==> src/rtl/store_match_table.sv <==
// store_match_table: combinational lookup of a store against the expected (addr,data) table
module store_match_table #(
  parameter int ADDR_W = 20,
  parameter int DATA_W = 32,
  parameter int N_EXP = 1,
  parameter logic [N_EXP*ADDR_W-1:0] EXP_ADDR = 20'h80064,
  parameter logic [N_EXP*DATA_W-1:0] EXP_DATA = 32'd25,
  localparam int CW = $clog2(N_EXP + 1)
) (
  input  logic [ADDR_W-1:0] adr,
  input  logic [DATA_W-1:0] data,
  input  logic [N_EXP-1:0]  seen,
  input  logic [CW-1:0]     idx,
  input  logic              strict,
  output logic              hit,
  output logic [CW-1:0]     hit_idx,
  output logic              addr_hit,
  output logic              later_hit,
  output logic              dup_hit
);
  // walk the table from the top so the lowest matching entry wins in any-order mode
  always_comb begin
    hit = 1'b0;
    hit_idx = idx;
    addr_hit = 1'b0;
    later_hit = 1'b0;
    dup_hit = 1'b0;
    for (int i = N_EXP - 1; i >= 0; i--) begin
      if (strict) begin
        if (CW'(i) == idx) begin
          hit = adr == EXP_ADDR[i*ADDR_W +: ADDR_W] && data == EXP_DATA[i*DATA_W +: DATA_W];
          addr_hit = adr == EXP_ADDR[i*ADDR_W +: ADDR_W] && data != EXP_DATA[i*DATA_W +: DATA_W];
        end
        if (CW'(i) > idx && adr == EXP_ADDR[i*ADDR_W +: ADDR_W]) later_hit = 1'b1;
      end else begin
        if (adr == EXP_ADDR[i*ADDR_W +: ADDR_W] && data == EXP_DATA[i*DATA_W +: DATA_W] && !seen[i]) begin
          hit = 1'b1;
          hit_idx = CW'(i);
        end
        if (adr == EXP_ADDR[i*ADDR_W +: ADDR_W] && data != EXP_DATA[i*DATA_W +: DATA_W]) addr_hit = 1'b1;
        if (adr == EXP_ADDR[i*ADDR_W +: ADDR_W] && data == EXP_DATA[i*DATA_W +: DATA_W] && seen[i]) dup_hit = 1'b1;
      end
    end
  end
endmodule

==> config.mk <==
export PLATFORM = asap7
export DESIGN_NAME = store_match_table
export DESIGN_NICKNAME = d
export VERILOG_FILES = /design/src/rtl/store_match_table.sv
export SDC_FILE = /design/constraint.sdc
export NUM_CORES = 1
export LEC_CHECK = 0
export BUFFER_PORTS_ARGS = -buffer_cell BUFx2_ASAP7_75t_R
export CORE_AREA = 3 3 7.1 7.3
export CORNER = BC
export DETAILED_ROUTE_END_ITERATION = 8
export DIE_AREA = 0 0 10.1 10.3
export PLACE_DENSITY_LB_ADDON = 0.15
export SLEW_MARGIN = 20
export SYNTH_ARGS = -nofsm -noshare
export SYNTH_HDL_FRONTEND = slang
export SYNTH_SLANG_ARGS = --single-unit
==> constraint.sdc <==
# times in ps, capacitances in fF
create_clock -name vclk -period 330
set_clock_uncertainty 10 [all_clocks]
set_input_delay 33 -clock vclk [all_inputs]
set_output_delay 33 -clock vclk [all_outputs]
set_load 2 [all_outputs]
==> impl_metrics.ini, run 1 <==
[placed_design]
post-place-cells = 124
dp_hpwl_um = 274
numPortBuffers = 59
finalWeightedCongestion = 0.464
place_area_sq_um = 8.15

[final_layout]
seq_area_sq_um = 0
design_area_sq_um = 8.15
seq_cells = 0
fin_util_pct = 49.7
post_route_cells_drive_above_1_share_pct = 66.0
final_cells = 124
antenna_cells = 0
clkbuf_count = 0
area_delta_synth_final_pct = 167
nets = 151

[timing]
finalSetupViolations = 0
worst_pin_slew_ps = 19.3
drv_slew = 0
setup_tns_ps = 0
max_freq_ghz = 4.22
grt_setup_unrepaired = false
slew_headroom_pct = 94.0
fin_crit_sh_pct = 71.8
hold_viol_final = 0
period_needed_ps = 237

[floorplanning]
die_w_um = 10.1
rows = 15
start_util_pct = 18.6
fp.dieH_um = 10.3
io_pins = 60
core_sq_um = 16.4
die_area_sq_um = 104

[drt]
dr_wl_m3_um = 69
wl_per_cell_um = 2.22
vias = 577
dr.pass1.iters = 2
drc = 0
wl_m4_um = 80
totalWireLength_um = 275
avgViaCountPerCell = 4.65
drt_iter0_markers = 11
drt-m2-wl_um = 62
drtAntennaViolNets = 0

[worst_setup_path]
cp_data_arrival_time_ps = 194
cp.required_ps = 287
critPathMaxFanout = 3
worst-setup-path-type = in2out
endpoint_kind = primary output
cp-start-kind = primary input

[status]
run_status = complete, no violations

[global_routing]
busiest_layer = M4
grt_max_degree = 4
grt_pass1_vias = 652
grt-ovfl-total = 0
use_m4_pct = 4.60
grt_pass1_wl_um = 389
grt_util_m3_pct = 3.57
track_usage_pct = 3.06
grt_use_m2_pct = 4.11

[cts]
ctsResizeCount = 0
postCtsSetupBuffers = 0
postCtsHoldBufs = 0

[logic_synthesis]
synth_area_per_cell_sq_um = 0.0846
yosysWarnings = 1
synth_cells = 36
synthesis.nets = 91
seq_area_frac_synth_pct = 0
yosysUniqueCellTypes = 12
netlist_area_sq_um = 3.05

[job]
drv_cap = 0

[power]
peakVddDrop_mv = 0.341
cellPowerDensity_nw_per_um2 = 2280
p_leak_nw = 4.33

[worst_hold_path]
hold_depth = 3
hold_path_class = in2out
-- where the power goes --
| part | internal (mW) | switching (mW) | total (mW) |
|---|---|---|---|
| Combinational | 0.0131 | 0.00549 | 0.0186 |
| Clock | 0 | 0 | 0 |
| Sequential | 0 | 0 | 0 |
-- path summary, 6_finish.rpt --
check | from | to | slack (ps)
max | data[11] | hit_idx | 93
min | idx | hit_idx | 94
-- cells by family (layout without fill, tap and decap cells) --
| kind of cell | count (synthesis) | after routing | share of synthesized area, % |
|---|---|---|---|
| simple gates | 24 | 24 | 77.5 |
| other cells | 1 | 1 | 1.44 |
| compound gates | 2 | 2 | 7.18 |
| buf+inv | 9 | 67 | 13.9 |
-- final cells by class --
type,count,area [sq um]
fill,99,8.25
inverter,8,0.350
multi-input combinational,26,2.58
tap,30,0.875
tie,1,0.0437
timing repair buffer,59,4.30
-- metal layers --
layer / vias to the layer above / part of all wire, %
M1: 252 / -
M2: 231 / 23
M3: 64 / 25
M4: 30 / 29
M5: 0 / 22
M6: 0 / 0
M7: - / 0
-- metrics by stage --
step,setup WS (ps),hold slack [ps],power (mW)
3_3_place_gp,93.5,94.3,0.0185
2_1_floorplan,121,67.2,0.00368
3_5_place_dp,92.5,94.0,0.0186
5_1_grt,88.9,95.1,0.0196
4_1_cts,92.2,94.2,0.0187
6_report,93.2,94.0,0.0186
-- synth_stat cells (all sizes together) --
cell type | instances | area share, %
AND4 | 1 | 3.3
BUF | 1 | 2.4
OR4 | 11 | 37
NAND2 | 2 | 5.7
OR5 | 3 | 11
OR2 | 1 | 2.9
INV | 8 | 11
OA21 | 1 | 3.3
OR3 | 3 | 8.6
NOR2 | 3 | 8.6
TIELO | 1 | 1.4
OA211 | 1 | 3.8
-- worst max-delay path, cell delays in order --
cell	delay [ps]
BUFx2	11
OR4x1	26
OR5x1	32
OR3x1	26
OR4x1	32
OA21x2	18
BUFx2	15
-- layout by cell type (no fill, tap or decap) --
cell type and n:
AND4x1 1, OA21x2 1, OR5x1 3, INVx1 8, NAND2x1 2, OR2x2 1, OR4x1 11, OR3x1 3
OA211x2 1, NOR2x1 3, TIELOx1 1, BUFx2 59
Power figures use the tool's default switching activity.
==> run 2, diff against run 1 <==
- ABC_AREA: default -> 1
- CORE_AREA: 3 3 7.1 7.3 -> default
- CORE_MARGIN: default -> 3
- CORE_UTILIZATION: default -> 33
- DIE_AREA: 0 0 10.1 10.3 -> default
- clock period: 330 -> 200 ps (I/O delays scaled with it)
==> impl_metrics.ini, run 2 <==
[drt]
vias = 686
dr_wl_m3_um = 68
drt-m2-wl_um = 63
wl_per_cell_um = 1.81
wl_m4_um = 75
avgViaCountPerCell = 4.48
drc = 0
dr.pass1.iters = 2
drtAntennaViolNets = 0
drt_iter0_markers = 1
totalWireLength_um = 277

[final_layout]
seq_area_sq_um = 0
clkbuf_count = 0
mostFrequentLayoutCell = BUFx2
nets = 180
post_route_cells_drive_above_1_share_pct = 60.2
final_cells = 153
final_cell_mix = BUFx2 (59), NOR2x1 (27), NAND2x1 (10)
seq_cells = 0
antenna_cells = 0
area_delta_synth_final_pct = 82.8

[logic_synthesis]
synth_largest_area_cell = NOR2x1
yosysWarnings = 1
yosysUniqueCellTypes = 17
seq_area_frac_synth_pct = 0
synth_cells = 65
synthTopCellsByCount = NOR2x1 (27), NAND2x1 (10), AND2x2 (6), INVx1 (6), NAND2x2 (3)
yosys-top-cells-area = NOR2x1 (38%), NAND2x1 (14%), AND2x2 (8.5%), NAND2x2 (7.1%), NAND3x2 (4.7%)
synthesis.nets = 120
synth_area_per_cell_sq_um = 0.0949
synth_most_common_cell = NOR2x1
yosysTopAreaCellShare_pct = 38.3
netlist_area_sq_um = 6.17

[power]
p_leak_nw = 6.25
p_int_mw = 0.0259
total_power_mw = 0.0439
cellPowerDensity_nw_per_um2 = 3900
p_sw_mw = 0.0180
peakVddDrop_mv = 0.895
seqPwrFrac_pct = 0
p_clk_share_pct = 0
combPwrFrac_pct = 100.0
swShare_pct = 41.0

[job]
drv_cap = 0

[worst_setup_path]
cp-start-kind = primary input
crit_path_start = data[31]
cp.required_ps = 170
crit_path_top_delay_cell = AND2x4
crit_chain = BUFx2, INVx2, NAND2x1, NOR2x1, NAND2x2, NOR2x2, NAND2x2, NOR2x2, AND2x4, BUFx2
cp_data_arrival_time_ps = 133
critPathMaxStageDelay_ps = 16
critPathMaxFanout = 2
endpoint_kind = primary output
worst-setup-path-type = in2out
critPathCapture = hit

[placed_design]
finalWeightedCongestion = 0.467
numPortBuffers = 59
post-place-cells = 153
dp_hpwl_um = 287

[timing]
hold_viol_final = 0
setup_tns_ps = 0
drv_slew = 0
grt_setup_unrepaired = false
worst_pin_slew_ps = 24.8
finalSetupViolations = 0
period_needed_ps = 163
slew_headroom_pct = 92.3
fin_crit_sh_pct = 81.4
max_freq_ghz = 6.14

[floorplanning]
start_util_pct = 35.7
core_sq_um = 17.3
die_w_um = 10.3
io_pins = 60
rows = 15
die_area_sq_um = 107
fp.dieH_um = 10.3

[global_routing]
grt-ovfl-total = 0
grt_pass1_wl_um = 410
grt_max_degree = 4
track_usage_pct = 3.11
grt_pass1_vias = 779

[status]
run_status = complete, no violations

[cts]
postCtsHoldBufs = 0
postCtsSetupBuffers = 0
ctsResizeCount = 0

[worst_hold_path]
hold_path_class = in2out
[run 2: changes by cell type in the layout (fill, tap and decap cells not counted), sizes merged, moves of 3 or more]
| cell | previous run | this run |
|---|---|---|
| NAND2 | 2 | 13 |
| OR5 | 3 | 0 |
| OR3 | 3 | 0 |
| AND2 | 0 | 7 |
| NOR2 | 3 | 29 |
| OR4 | 11 | 0 |
[run 2: kinds of logic after synthesis]
family                 Yosys count  synth area share [%]
other                            1                 0.709
and+or+nand+nor                 53                  86.5
buffers and inverters            8                  6.38
AOI/OAI and AO/OA                3                  6.38
[run 2: power by group through the flow]
stage / clock, mW / combinational [mW] / sequential [mW]
after detailed placement: 0 / 0.0442 / 0
after global placement: 0 / 0.0437 / 0
after CTS: 0 / 0.0443 / 0
after global routing: 0 / 0.0461 / 0
final: 0 / 0.0439 / 0
after floorplan: 0 / 0.0156 / 0
[run 2: cell type report]
class,count,area [sq um]
multi-input combinational,56,5.73
tie,1,0.0437
timing repair buffer,59,4.30
inverter,7,0.321
tap,30,0.875
fill,135,6.01
[run 2: how the worst min path moves through the flow]
stage	from	end	cells past startpoint
3_3_place_gp	idx	hit_idx	4
4_1_cts	idx	hit_idx	4
2_1_floorplan	idx	hit_idx	2
6_report	idx	hit_idx	4
3_5_place_dp	idx	hit_idx	4
5_1_grt	idx	hit_idx	4
[run 2: metrics by stage]
| step | hold WS (ps) | area (sq um) | utilization, % | worst slack (ps) |
|---|---|---|---|---|
| after global placement | 69.2 | 11.3 | 65.2 | 37.2 |
| after CTS | 69.6 | 11.3 | 65.2 | 35.7 |
| after global routing | 71.0 | 11.3 | 65.2 | 32.2 |
| final | 68.8 | 11.3 | 65.2 | 37.1 |
| after floorplan | 42.8 | 6.17 | - | 66.9 |
| after detailed placement | 69.5 | 11.3 | 65.2 | 35.7 |
[run 2: worst max-delay path, delay by kind of cell]
| kind | cells | cell delay (ps) |
|---|---|---|
| buf+inv | 3 | 30 |
| simple gates | 7 | 81 |
[run 2: metal layers]
| metal | track usage [%] | vias to the layer above | part of all wire [%] |
|---|---|---|---|
| M7 | 0 | - | 0 |
| M6 | 0 | 0 | 0 |
| M5 | 4.17 | 0 | 25 |
| M4 | 4.29 | 31 | 27 |
| M3 | 3.87 | 62 | 25 |
| M2 | 3.91 | 285 | 23 |
| M1 | - | 308 | - |
